==> src/rtl/risc_pkg.sv <==
// rtl/risc_pkg.sv - shared PC width, reset vector and branch-type encoding
package risc_pkg;

  localparam int PC_W = 16;
  localparam logic [PC_W-1:0] RESET_PC = 16'h0000;

  typedef enum logic [1:0] {
    NONE = 2'd0,
    GT   = 2'd1,
    LE   = 2'd2,
    EQ   = 2'd3
  } br_type_e;

  // The decoder raises at most one flag; priority only matters for illegal combinations.
  function automatic br_type_e encode_br(input logic gt, input logic le, input logic eq);
    if (gt)      return GT;
    else if (le) return LE;
    else if (eq) return EQ;
    else         return NONE;
  endfunction

endpackage

==> src/rtl/branch_cmp.sv <==
// rtl/branch_cmp.sv - EX-stage signed compare qualified by the registered branch type
module branch_cmp #(
  parameter int PC_W = risc_pkg::PC_W
) (
  input  logic [1:0]      br_type_i,
  input  logic [PC_W-1:0] cmp_a_i,
  input  logic [PC_W-1:0] cmp_b_i,
  output logic            taken_o
);
  import risc_pkg::*;

  logic signed [PC_W-1:0] a_s;
  logic signed [PC_W-1:0] b_s;

  assign a_s = cmp_a_i;
  assign b_s = cmp_b_i;

  always_comb begin
    taken_o = 1'b0;
    case (br_type_e'(br_type_i))
      GT:      taken_o = (a_s > b_s);
      LE:      taken_o = (a_s <= b_s);
      EQ:      taken_o = (a_s == b_s);
      default: taken_o = 1'b0;
    endcase
  end

endmodule

==> src/rtl/branch_pc_unit.sv <==
// rtl/branch_pc_unit.sv - fetch PC, ID jump and EX branch redirect with stall handling
// Optional taken/jump statistics counters under BRANCH_STATS_EN.
module branch_pc_unit #(
  parameter int              PC_W     = risc_pkg::PC_W,
  parameter logic [PC_W-1:0] RESET_PC = PC_W'(risc_pkg::RESET_PC)
) (
  input  logic            clk,
  input  logic            rst,
  input  logic            stall,
  input  logic            jump,
  input  logic            gt_bra,
  input  logic            le_bra,
  input  logic            eq_bra,
  input  logic [PC_W-1:0] jump_target,
  input  logic [PC_W-1:0] bra_target,
  input  logic [PC_W-1:0] cmp_a,
  input  logic [PC_W-1:0] cmp_b,
  output logic [PC_W-1:0] pc,
  output logic [PC_W-1:0] pc_plus1,
  output logic            pcsrc1,
`ifdef BRANCH_STATS_EN
  output logic            pcsrc2,
  output logic [15:0]     taken_cnt,
  output logic [15:0]     jump_cnt
`else
  output logic            pcsrc2
`endif
);
  import risc_pkg::*;

  logic [PC_W-1:0] pc_q, pc_d;
  br_type_e        ex_type_q, ex_type_d;
  logic [PC_W-1:0] ex_target_q, ex_target_d;
  logic            taken;

  branch_cmp #(.PC_W(PC_W)) u_cmp (
    .br_type_i (ex_type_q),
    .cmp_a_i   (cmp_a),
    .cmp_b_i   (cmp_b),
    .taken_o   (taken)
  );

  assign pc       = pc_q;
  assign pc_plus1 = pc_q + {{(PC_W-1){1'b0}}, 1'b1};
  assign pcsrc2   = taken;
  // The older EX branch wins over the ID jump; a stalled jump waits for release.
  assign pcsrc1   = jump & ~taken & ~stall;

  always_comb begin
    pc_d        = pc_plus1;
    ex_type_d   = encode_br(gt_bra, le_bra, eq_bra);
    ex_target_d = bra_target;
    if (taken)       pc_d = ex_target_q;
    else if (pcsrc1) pc_d = jump_target;
    else if (stall)  pc_d = pc_q;
    // Bubble keeps the old target so only the flags need clearing.
    if (stall || taken) begin
      ex_type_d   = NONE;
      ex_target_d = ex_target_q;
    end
  end

`ifdef BRANCH_STATS_EN
  logic [15:0] taken_cnt_q;
  logic [15:0] jump_cnt_q;

  assign taken_cnt = taken_cnt_q;
  assign jump_cnt  = jump_cnt_q;
`endif

  always_ff @(posedge clk or posedge rst) begin
    if (rst) begin
      pc_q        <= RESET_PC;
      ex_type_q   <= NONE;
      ex_target_q <= '0;
`ifdef BRANCH_STATS_EN
      taken_cnt_q <= 16'h0000;
      jump_cnt_q  <= 16'h0000;
`endif
    end else begin
      pc_q        <= pc_d;
      ex_type_q   <= ex_type_d;
      ex_target_q <= ex_target_d;
`ifdef BRANCH_STATS_EN
      if (taken && (taken_cnt_q != 16'hFFFF)) taken_cnt_q <= taken_cnt_q + 16'h0001;
      if (pcsrc1 && (jump_cnt_q != 16'hFFFF)) jump_cnt_q  <= jump_cnt_q + 16'h0001;
`endif
    end
  end

endmodule
==> config.mk <==
export PLATFORM = asap7
export DESIGN_NAME = branch_pc_unit
export DESIGN_NICKNAME = d
export VERILOG_FILES = /design/src/rtl/risc_pkg.sv /design/src/rtl/branch_cmp.sv /design/src/rtl/branch_pc_unit.sv
export SDC_FILE = /design/constraint.sdc
export NUM_CORES = 1
export LEC_CHECK = 0
export ABC_CLOCK_PERIOD_IN_PS = 390
export BUFFER_PORTS_ARGS = -buffer_cell BUFx2_ASAP7_75t_R
export CAP_MARGIN = 20
export CORE_ASPECT_RATIO = 1.5
export CORE_UTILIZATION = 53
export CORNER = BC
export CTS_CLUSTER_SIZE = 25
export DETAILED_ROUTE_END_ITERATION = 6
export GPL_TIMING_DRIVEN = 0
export PLACE_DENSITY = 0.9
export SLEW_MARGIN = 10
export SYNTH_ARGS = -nofsm -noshare
export SYNTH_HDL_FRONTEND = slang
export SYNTH_SLANG_ARGS = --single-unit
==> constraint.sdc <==
# times in ps, capacitances in fF
create_clock -name clk -period 390 [get_ports clk]
set_input_delay 78 -clock clk [delete_from_list [all_inputs] [get_ports clk]]
set_output_delay 78 -clock clk [all_outputs]
set_load 2 [all_outputs]
==> asap7_excerpts/config.mk <==
# From asap7/config.mk (excerpt)
# The design's config.mk overrides what is set with ?=.
export DONT_USE_CELLS          = *x1p*_ASAP7* *xp*_ASAP7*
export DONT_USE_CELLS          += SDF* ICG*
export MIN_ROUTING_LAYER       ?= M2
export MIN_CLK_ROUTING_LAYER   ?= M4
export MAX_ROUTING_LAYER       ?= M7
==> asap7_excerpts/tech.lef <==
# From asap7/lef/asap7_tech_1x_201209.lef (excerpt)
LAYER M1
  TYPE ROUTING ;
  DIRECTION VERTICAL ;
  PITCH 0.036 ;
  WIDTH 0.018 ;
END M1
LAYER M2
  TYPE ROUTING ;
  DIRECTION HORIZONTAL ;
  WIDTH 0.018 ;
  PITCH 0.045 0.036 ;
END M2
LAYER M3
  TYPE ROUTING ;
  DIRECTION VERTICAL ;
  PITCH 0.036 ;
  WIDTH 0.018 ;
END M3
LAYER M4
  TYPE ROUTING ;
  DIRECTION HORIZONTAL ;
  PITCH 0.048 ;
  WIDTH 0.024 ;
END M4
LAYER M5
  TYPE ROUTING ;
  DIRECTION VERTICAL ;
  PITCH 0.048 ;
  WIDTH 0.024 ;
END M5
LAYER M6
  TYPE ROUTING ;
  DIRECTION HORIZONTAL ;
  PITCH 0.064 ;
  WIDTH 0.032 ;
END M6
LAYER M7
  TYPE ROUTING ;
  DIRECTION VERTICAL ;
  PITCH 0.064 ;
  WIDTH 0.032 ;
  TYPE ROUTING ;
  DIRECTION VERTICAL ;
END M7
# From asap7/lef/asap7sc7p5t_28_R_1x_220121a.lef (excerpt)
SITE asap7sc7p5t
  CLASS CORE ;
  SIZE 0.054 BY 0.270 ;
END asap7sc7p5t
==> asap7_excerpts/setRC.tcl <==
# From asap7/setRC.tcl (excerpt)
# Resistance in kohm and capacitance in fF, per um of wire. Final timing uses extracted values instead.
set_layer_rc -layer M2 -resistance 4.62311E-02 -capacitance 1.84542E-01
set_layer_rc -layer M3 -resistance 3.63251E-02 -capacitance 1.53955E-01
set_layer_rc -layer M4 -resistance 2.03083E-02 -capacitance 1.89434E-01
set_layer_rc -layer M5 -resistance 1.93005E-02 -capacitance 1.71593E-01
set_layer_rc -layer M6 -resistance 1.18619E-02 -capacitance 1.76146E-01
set_layer_rc -layer M7 -resistance 1.25311E-02 -capacitance 1.47030E-01
set_wire_rc -signal -resistance 3.23151E-02 -capacitance 1.73323E-01
set_wire_rc -clock -resistance 5.13971E-02 -capacitance 1.44549E-01
==> asap7_excerpts/cells.lib <==
/* An excerpt, not the whole library; the values are those that the flow read. It holds, for a
   selection of cell families, the type with the most instances after synthesis. Some cells of the
   worst setup path after synthesis are included. Some of that path's arcs have their delay table,
   with only the index points near the path's slews and loads. Units and nominal conditions, the
   same in each file, are given once. Everything else is left out. */
/* asap7/lib/NLDM/asap7sc7p5t_AO_RVT_FF_nldm_211120.lib.gz */
library (asap7sc7p5t_AO_RVT_FF_nldm_211120) {
  delay_model : table_lookup;
  capacitive_load_unit (1,ff);
  leakage_power_unit : "1pW";
  time_unit : "1ps";
  voltage_unit : "1V";
  nom_temperature : 0;
  nom_voltage : 0.77;
  operating_conditions (PVT_0P77V_0C) {
    process : 1;
    temperature : 0;
    voltage : 0.77;
  }
  lu_table_template (delay_template_7x7_x1) {
    variable_1 : input_net_transition;
    variable_2 : total_output_net_capacitance;
  }
  cell (AO21x1_ASAP7_75t_R) {
    area : 0.08748;
    leakage_power () {
      value : 82.0151;
    }
    pin (Y) {
      direction : output;
      function : "(A1 * A2) + (B)";
      timing () {
        related_pin : "A2";
        timing_sense : positive_unate;
        timing_type : combinational;
        cell_fall (delay_template_7x7_x1) {
          index_1 ("5, 10, 20");
          index_2 ("0.72, 1.44, 2.88");
          values ( \
            "13.5205, 15.6911, 19.4653", \
            "14.8948, 17.0571, 20.8193", \
            "17.4909, 19.6835, 23.4778" \
          );
        }
      }
    }
    pin (A1) {
      direction : input;
      capacitance : 0.620008;
    }
    pin (A2) {
      direction : input;
      capacitance : 0.634173;
    }
    pin (B) {
      direction : input;
      capacitance : 0.634463;
    }
  }
}
/* asap7/lib/NLDM/asap7sc7p5t_INVBUF_RVT_FF_nldm_220122.lib.gz */
library (asap7sc7p5t_INVBUF_RVT_FF_nldm_211120) {
  lu_table_template (delay_template_7x7_x1) {
    variable_1 : input_net_transition;
    variable_2 : total_output_net_capacitance;
  }
  cell (BUFx3_ASAP7_75t_R) {
    area : 0.08748;
    pin (Y) {
      direction : output;
      function : "A";
      timing () {
        related_pin : "A";
        timing_sense : positive_unate;
        timing_type : combinational;
        cell_rise (delay_template_7x7_x1) {
          index_1 ("20, 40, 80");
          index_2 ("11.52, 23.04");
          values ( \
            "25.6585, 35.9459", \
            "29.4169, 39.6587", \
            "34.2457, 44.549" \
          );
        }
      }
    }
    pin (A) {
      direction : input;
      capacitance : 0.693513;
    }
  }
  cell (INVx1_ASAP7_75t_R) {
    area : 0.04374;
    leakage_power () {
      value : 32.6162;
    }
    pin (Y) {
      direction : output;
      function : "!A";
    }
    pin (A) {
      direction : input;
      capacitance : 0.683716;
    }
  }
}
/* asap7/lib/NLDM/asap7sc7p5t_OA_RVT_FF_nldm_211120.lib.gz */
library (asap7sc7p5t_OA_RVT_FF_nldm_211120) {
  cell (OA21x2_ASAP7_75t_R) {
    area : 0.10206;
    leakage_power () {
      value : 118.393;
    }
    pin (Y) {
      direction : output;
      function : "(A1 * B) + (A2 * B)";
    }
    pin (A1) {
      direction : input;
      capacitance : 0.618357;
    }
    pin (A2) {
      direction : input;
      capacitance : 0.64849;
    }
    pin (B) {
      direction : input;
      capacitance : 0.636321;
    }
  }
}
/* asap7/lib/NLDM/asap7sc7p5t_SIMPLE_RVT_FF_nldm_211120.lib.gz */
library (asap7sc7p5t_SIMPLE_RVT_FF_nldm_250407) {
  lu_table_template (delay_template_7x7) {
    variable_1 : input_net_transition;
    variable_2 : total_output_net_capacitance;
  }
  cell (AND2x2_ASAP7_75t_R) {
    area : 0.08748;
    pin (Y) {
      direction : output;
      function : "(A * B)";
      timing () {
        related_pin : "A";
        timing_sense : positive_unate;
        timing_type : combinational;
        cell_fall (delay_template_7x7) {
          index_1 ("10, 20, 40");
          index_2 ("1.44, 2.88");
          values ( \
            "16.4898, 18.7461", \
            "19.8157, 22.0731", \
            "25.0816, 27.4386" \
          );
        }
      }
    }
    pin (A) {
      direction : input;
      capacitance : 0.565527;
    }
    pin (B) {
      direction : input;
      capacitance : 0.577011;
    }
  }
  cell (NAND2x2_ASAP7_75t_R) {
    area : 0.1458;
    pin (Y) {
      direction : output;
      function : "(!A) + (!B)";
      timing () {
        related_pin : "A";
        timing_sense : negative_unate;
        timing_type : combinational;
        cell_rise (delay_template_7x7) {
          index_1 ("10, 20, 40");
          index_2 ("5.76, 11.52");
          values ( \
            "15.3199, 23.0438", \
            "18.7669, 26.515", \
            "24.8643, 33.517" \
          );
        }
      }
    }
    pin (A) {
      direction : input;
      capacitance : 2.09909;
    }
    pin (B) {
      direction : input;
      capacitance : 2.22176;
    }
  }
}
/* asap7/lib/NLDM/asap7sc7p5t_SEQ_RVT_FF_nldm_220123.lib */
library (asap7sc7p5t_SEQ_RVT_FF_nldm_220123) {
  cell (DFFASRHQNx1_ASAP7_75t_R) {
    area : 0.37908;
    leakage_power () {
      value : 190.671;
    }
    pin (QN) {
      direction : output;
      function : "IQN";
    }
    pin (CLK) {
      direction : input;
      capacitance : 0.503152;
    }
    pin (D) {
      direction : input;
      capacitance : 0.623429;
    }
    pin (RESETN) {
      direction : input;
      capacitance : 0.802909;
    }
    pin (SETN) {
      direction : input;
      capacitance : 1.16446;
    }
    ff (IQN,IQNN) {
      clear : "!SETN";
      clocked_on : "CLK";
      next_state : "!D";
      preset : "!RESETN";
    }
  }
}
; ---- After elaboration in Yosys (flattened, before gate mapping)
; Cells that the tools add are included.
[totals]
latch_bits = 0
n_memories = 0
mem_bits_ro = 0
ram_bits = 0
reg_bits = 34
inputBits = 71
[classes]
reduce_logical = 1
bitwise_logic = 4
eq_ne = 5
mul = 0
n_lt_le_gt_ge = 2
div_mod_pow = 0
shift = 0
add_sub_neg = 1
muxes = 8
[ops]
columns = cell, count
row1 = $mux W16, 3
row2 = $add A16 B1 Y16 const B, 1
row3 = $eq A16 B16 Y1, 1
row4 = $gt A16 B16 Y1, 1
row5 = $le A16 B16 Y1, 1
row6 = $mux W2, 4
row7 = $eq A2 B2 Y1 const B, 2
row8 = $ne A3 B1 Y1 const B, 1
row9 = $pmux W1 S3, 1
row10 = $and A1 B1 Y1, 2
row11 = $eq A2 B1 Y1 const B, 1
row12 = $not A1 Y1, 2
row13 = $logic_or A1 B1 Y1, 1

; ---- Longest topological paths before layout
[logic_depth]
word_depth = 7
depth_mapped = 10
ltp_nobuf = 8

; ---- By module
; Synthesis repeated with hierarchy kept, for this count alone.
[unflattened]
cells_unflattened = 281
hier_area_um2 = 36.800
[modules_own_cells]
columns = module, seq_area_each_um2, cells_per_inst, instances, area_per_inst_um2
row1 = branch_pc_unit, 12.889, 216, 1, 29.816
row2 = branch_cmp, 0.000, 65, 1, 6.984

; ---- Worst setup path before layout
; Ideal clock, no wire load.
[synth_path]
kind = in2out
startpoint = in cmp_b[13]
endpoint = out pcsrc2
path_stages = 9
required_ps = 312.0
arrival_time_ps = 276.9
setup_slack_ps = 35.1
path_cell_list = XNOR2x2 > OA211x2 > AND2x2 > OR4x1 > AO211x2 > AO21x1 > BUFx2 > NAND2x2 > BUFx3
[synth_between]
elab_chain_cells = 2
word_cells_on_any_way = 4
[synth_rtl]
columns = element, line_no
row1 = start: declaration, branch_pc_unit.sv:17  ; input logic [PC_W-1:0] cmp_b,
row2 = $le A16 B16 Y1 (tied with other cells), branch_cmp.sv:22  ; LE: taken_o = (a_s <= b_s);
row3 = $pmux W1 S3 *, branch_cmp.sv:20  ; case (br_type_e'(br_type_i))
row4 = end: declaration, branch_pc_unit.sv:26  ; output logic pcsrc2
; Every way passes the cells marked *; elsewhere a longest branch is shown, timed or not.

; ---- Worst setup path after layout
[layout_path]
startpoint = in cmp_b[13]
endpoint = out pcsrc1
[layout_between]
elab_chain_cells = 5
word_cells_on_any_way = 7
[layout_rtl]
columns = element, line_no
row1 = $le A16 B16 Y1 (tied with other cells), branch_cmp.sv:22
row2 = $pmux W1 S3 *, branch_cmp.sv:20
row3 = $not A1 Y1 *, branch_pc_unit.sv:47  ; assign pcsrc1 = jump & ~taken & ~stall;
row4 = $and A1 B1 Y1 * (2 in series), branch_pc_unit.sv:47
row5 = end: declaration, branch_pc_unit.sv:20  ; output logic pcsrc1,
; Marks and branches as above.

; ---- The excerpt's cells in the synthesized netlist
[synth_cell_usage]
columns = cell, count, total_area_um2
row1 = INVx1, 56, 2.449
row2 = DFFASRHQNx1, 34, 12.889
row3 = AO21x1, 30, 2.624
row4 = OA21x2, 24, 2.449
row5 = AND2x2, 22, 1.925
row6 = BUFx3, 2, 0.175
row7 = NAND2x2, 1, 0.146
row8 = types not in the excerpt (25), 152, 17.933
row9 = total, 321, 40.591

; ---- Cell delays on the worst setup path before layout
; Ideal clock, no wire load.
[synth_launch]
kind = in2out
input_arrival_ps = 78.0
[synth_path_arcs]
columns = cell, pins, edge_in_out, input_slew_ps, output_load_fF, cell_delay_ps
row1 = XNOR2x2, B to Y, rise to fall, 0.0, 0.44, 21.6
row2 = OA211x2, C to Y, fall to fall, 6.1, 2.63, 29.9
row3 = AND2x2, A to Y, fall to fall, 14.3, 1.28, 17.7
row4 = OR4x1, D to Y, fall to fall, 7.0, 0.94, 26.7
row5 = AO211x2, C to Y, fall to fall, 11.1, 1.72, 18.2
row6 = AO21x1, A2 to Y, fall to fall, 8.7, 0.58, 14.1
row7 = BUFx2, A to Y, fall to fall, 6.9, 6.39, 20.8
row8 = NAND2x2, A to Y, fall to rise, 18.8, 8.11, 21.5
row9 = BUFx3, A to Y, rise to rise, 30.8, 12.40, 28.5
[synth_capture]
arrival_time_ps = 276.9
required_ps = 312.0
setup_slack_ps = 35.1

==> metrics <==
status=complete, no violations; Seq cells post-synth=34; grt total ovfl=0; startpoint of the worst hold path=ex_target_q[1]; synthesis warning total=1; largest net degree at the start of global routing=35; Cell Pwr Density=approximately 10000 mW/mm²; clock buffer depth=2; io pins=105; Reg-to-Reg End=pc[15]; measured slew at the worst slew-check pin=206 ps; Root Driver=BUFx2; Final Hold Viols=0; CP Max Fanout=10; Site Rows=39; DP Area=51.8 µm²; first-pass GRT wire length=1430 µm; Area Growth Syn to Fin=31.0%; Place WS=-8.92 ps; post-synth top area share=0.318; initial drt markers=63; CP Data Required Time=312 ps; Nets=541; Routed M2 length=257 µm; clock sinks=34; via count=3282; RSZ-0062 raised after global routing=false; Avg Inst Size Synth=between 0.1 and 0.15 µm²; area of the multi-input gates=24.0 µm²; minimum clock period=383 ps; commonest non-fill, non-tap cell in the layout=BUFx2; Hold Crit Depth=1; Core Box Area=74.5 µm²; DRC Markers=0; drt total wl=864 µm; CP Class=in -> out; setup slack after layout=between 6 and 7 ps; Die ar.=116 µm²; crit start category=input port; fin. max-slew vios=0; die outline height=12.7 µm; Total Power=about 530 µW; WL M3=between 400 and 500 µm; Finished Cell Area=53.2 µm²; # fillers=380; DR pass1 iterations=4; FF-to-FF setup slack=93 ps; post-synth top area cell=DFFASRHQNx1; MaxCap Viol Count=0; worst skew pair latency=38 ps; CP Launch Point=cmp_b[13]; Final setup viols=0; Cells after DPL=535; routability congestion estimate=0.599; R2R depth=8; CTS buffer count=5; most frequent cells in the layout=BUFx2 (119), INVx1 (56), DFFASRHQNx1 (34), TIEHIx1 (34), AO21x1 (30); gr usage total=0.0932; WL/cell=1.57 µm; reg2reg start=pc[0]; Worst EP arrival=305 ps; ratio of cells with drive above 1 in the final layout=0.484; post-synthesis async set-or-reset flop share=1.00; TritonCTS clock tree=built; Storage cell area=~13 µm²; DP HPWL=between 700 and 800 µm; adder-cell area share of the yosys netlist=0.00970; largest family of logic cells by synthesized area=compound AO/OA/AOI/OAI gates; Max Fclk=2610 MHz; Syn Inst Count=321; Synth area leaders=DFFASRHQNx1 (32%), XNOR2x2 (7.9%), AO21x1 (6.5%), INVx1 (6.0%), OA21x2 (6.0%); Seq/Total Area, Yosys=0.318; Slew HR=0.355; H-tree Lvls=2; Pleak=0.0293 µW; CTS clk-pin slew, worst paths=23 ps; Post-Syn Area=40.6 µm²; Compound-Gate Fraction of Synth Area=0.291; post-synth cell types=32; vias in the first global route=~3300; simple-gate share of the synthesized area=0.189; post_cts resized=0; crit path capture type=output port; Max rail drop VDD=0.00255 V; antenna cell count=0; Vias/cell=~6; crit share post-route=0.982; die span in x=9.15 µm; type of the worst min-delay path=reg -> reg; final cell count without fillers=549; clk_skew=between 2 and 3 ps; Worst Hold End=pc[1]; M4 wire length=between 90 and 100 µm; initial core utilization=0.545; Post-synth top flop=DFFASRHQNx1; antenna-violating nets left=0; I/O Buffers=103; xor/xnor share of the synthesized area=0.103; Finished Core Util=0.714
flip-flops by register name (all words and copies together) (netlist names):
signal	count
ex_type_q	2
ex_target_q	16
pc	16
synthesized netlist by cell type (2+ instances only):
library cell  number
AND3x1            11
AO22x1             2
OR5x1              3
AO21x1            30
OR2x4              2
AOI21x1           19
MAJx2              3
NAND3x1            2
BUFx3              2
OR3x4              3
OR3x1             19
OA21x2            24
OAI21x1           13
XOR2x2             6
AO221x1            2
AO211x2            4
OR2x2              4
DFFASRHQNx1       34
BUFx2             10
XNOR2x2           20
OA211x2            7
AND2x2            22
AOI211x1           3
NOR2x1             2
NAND2x1           12
INVx1             56
logic make-up (layout without fill, tap and decap cells):
logic type      Yosys count  count (layout)
flops                    34              34
simple gates             82              82
xor+xnor                 26              26
fa+ha+maj                 3               3
compound gates          105             105
buf+inv                  70             187
other cells               1              34
final cells by class:
type | count | share of cell area
Timing Repair Buffer | 110 | 0.153
Sequential cell | 34 | 0.242
Multi-Input combinational cell | 216 | 0.452
Tie cell | 34 | 0.0280
Buffer | 13 | 0.0203
Clock buffer | 8 | 0.0159
Tap cell | 78 | 0.0428
Inverter | 56 | 0.0461
worst max-delay path by stage:
| stage | end | slack [ps] |
|---|---|---|
| after global placement | pcsrc2 | -7 |
| final | pcsrc1 | 7 |
| after detailed placement | pcsrc2 | -9 |
| after CTS | pcsrc2 | 0.1 |
| after floorplan | pcsrc2 | 35 |
| after global routing | pcsrc1 | 0.4 |
stage by stage:
step / hold WS, ps / TNS, ps
finish: 37.6 / 0
global route: 38.2 / 0
CTS: 37.5 / 0
detailed placement: 39.5 / -8.92
global placement: 38.7 / -7.38
floorplan: 38.1 / 0
power breakdown:
group / switching (µW) / internal (µW)
Combinational: 124 / 141
Sequential: 23.9 / 149
Clock: 43.6 / 49.2
critical path: stages:
cell     delay, ps
BUFx2           12
XNOR2x2         24
OA211x2         30
AND2x2          18
OR4x1           27
AO211x2         19
AO21x1          14
BUFx2           22
BUFx2           27
AND3x1          16
BUFx2           15
metal layers:
layer	part of all wire	GRT usage	up-vias
M3	0.54	0.216	200
M6	0	0	0
M2	0.30	0.150	1705
M4	0.11	0.0454	45
M5	0.052	0.0412	0
M1	-	-	1332
M7	0	0	-
what timing repair did:
action                                  CTS  global route
setup buffers                             0             7
hold endpoints to repair                  0             0
endpoints found under the setup margin    1             2
hold buffers                              0             0
pin swaps                                 1             1
Note: power is estimated with default switching activity, not from simulation.
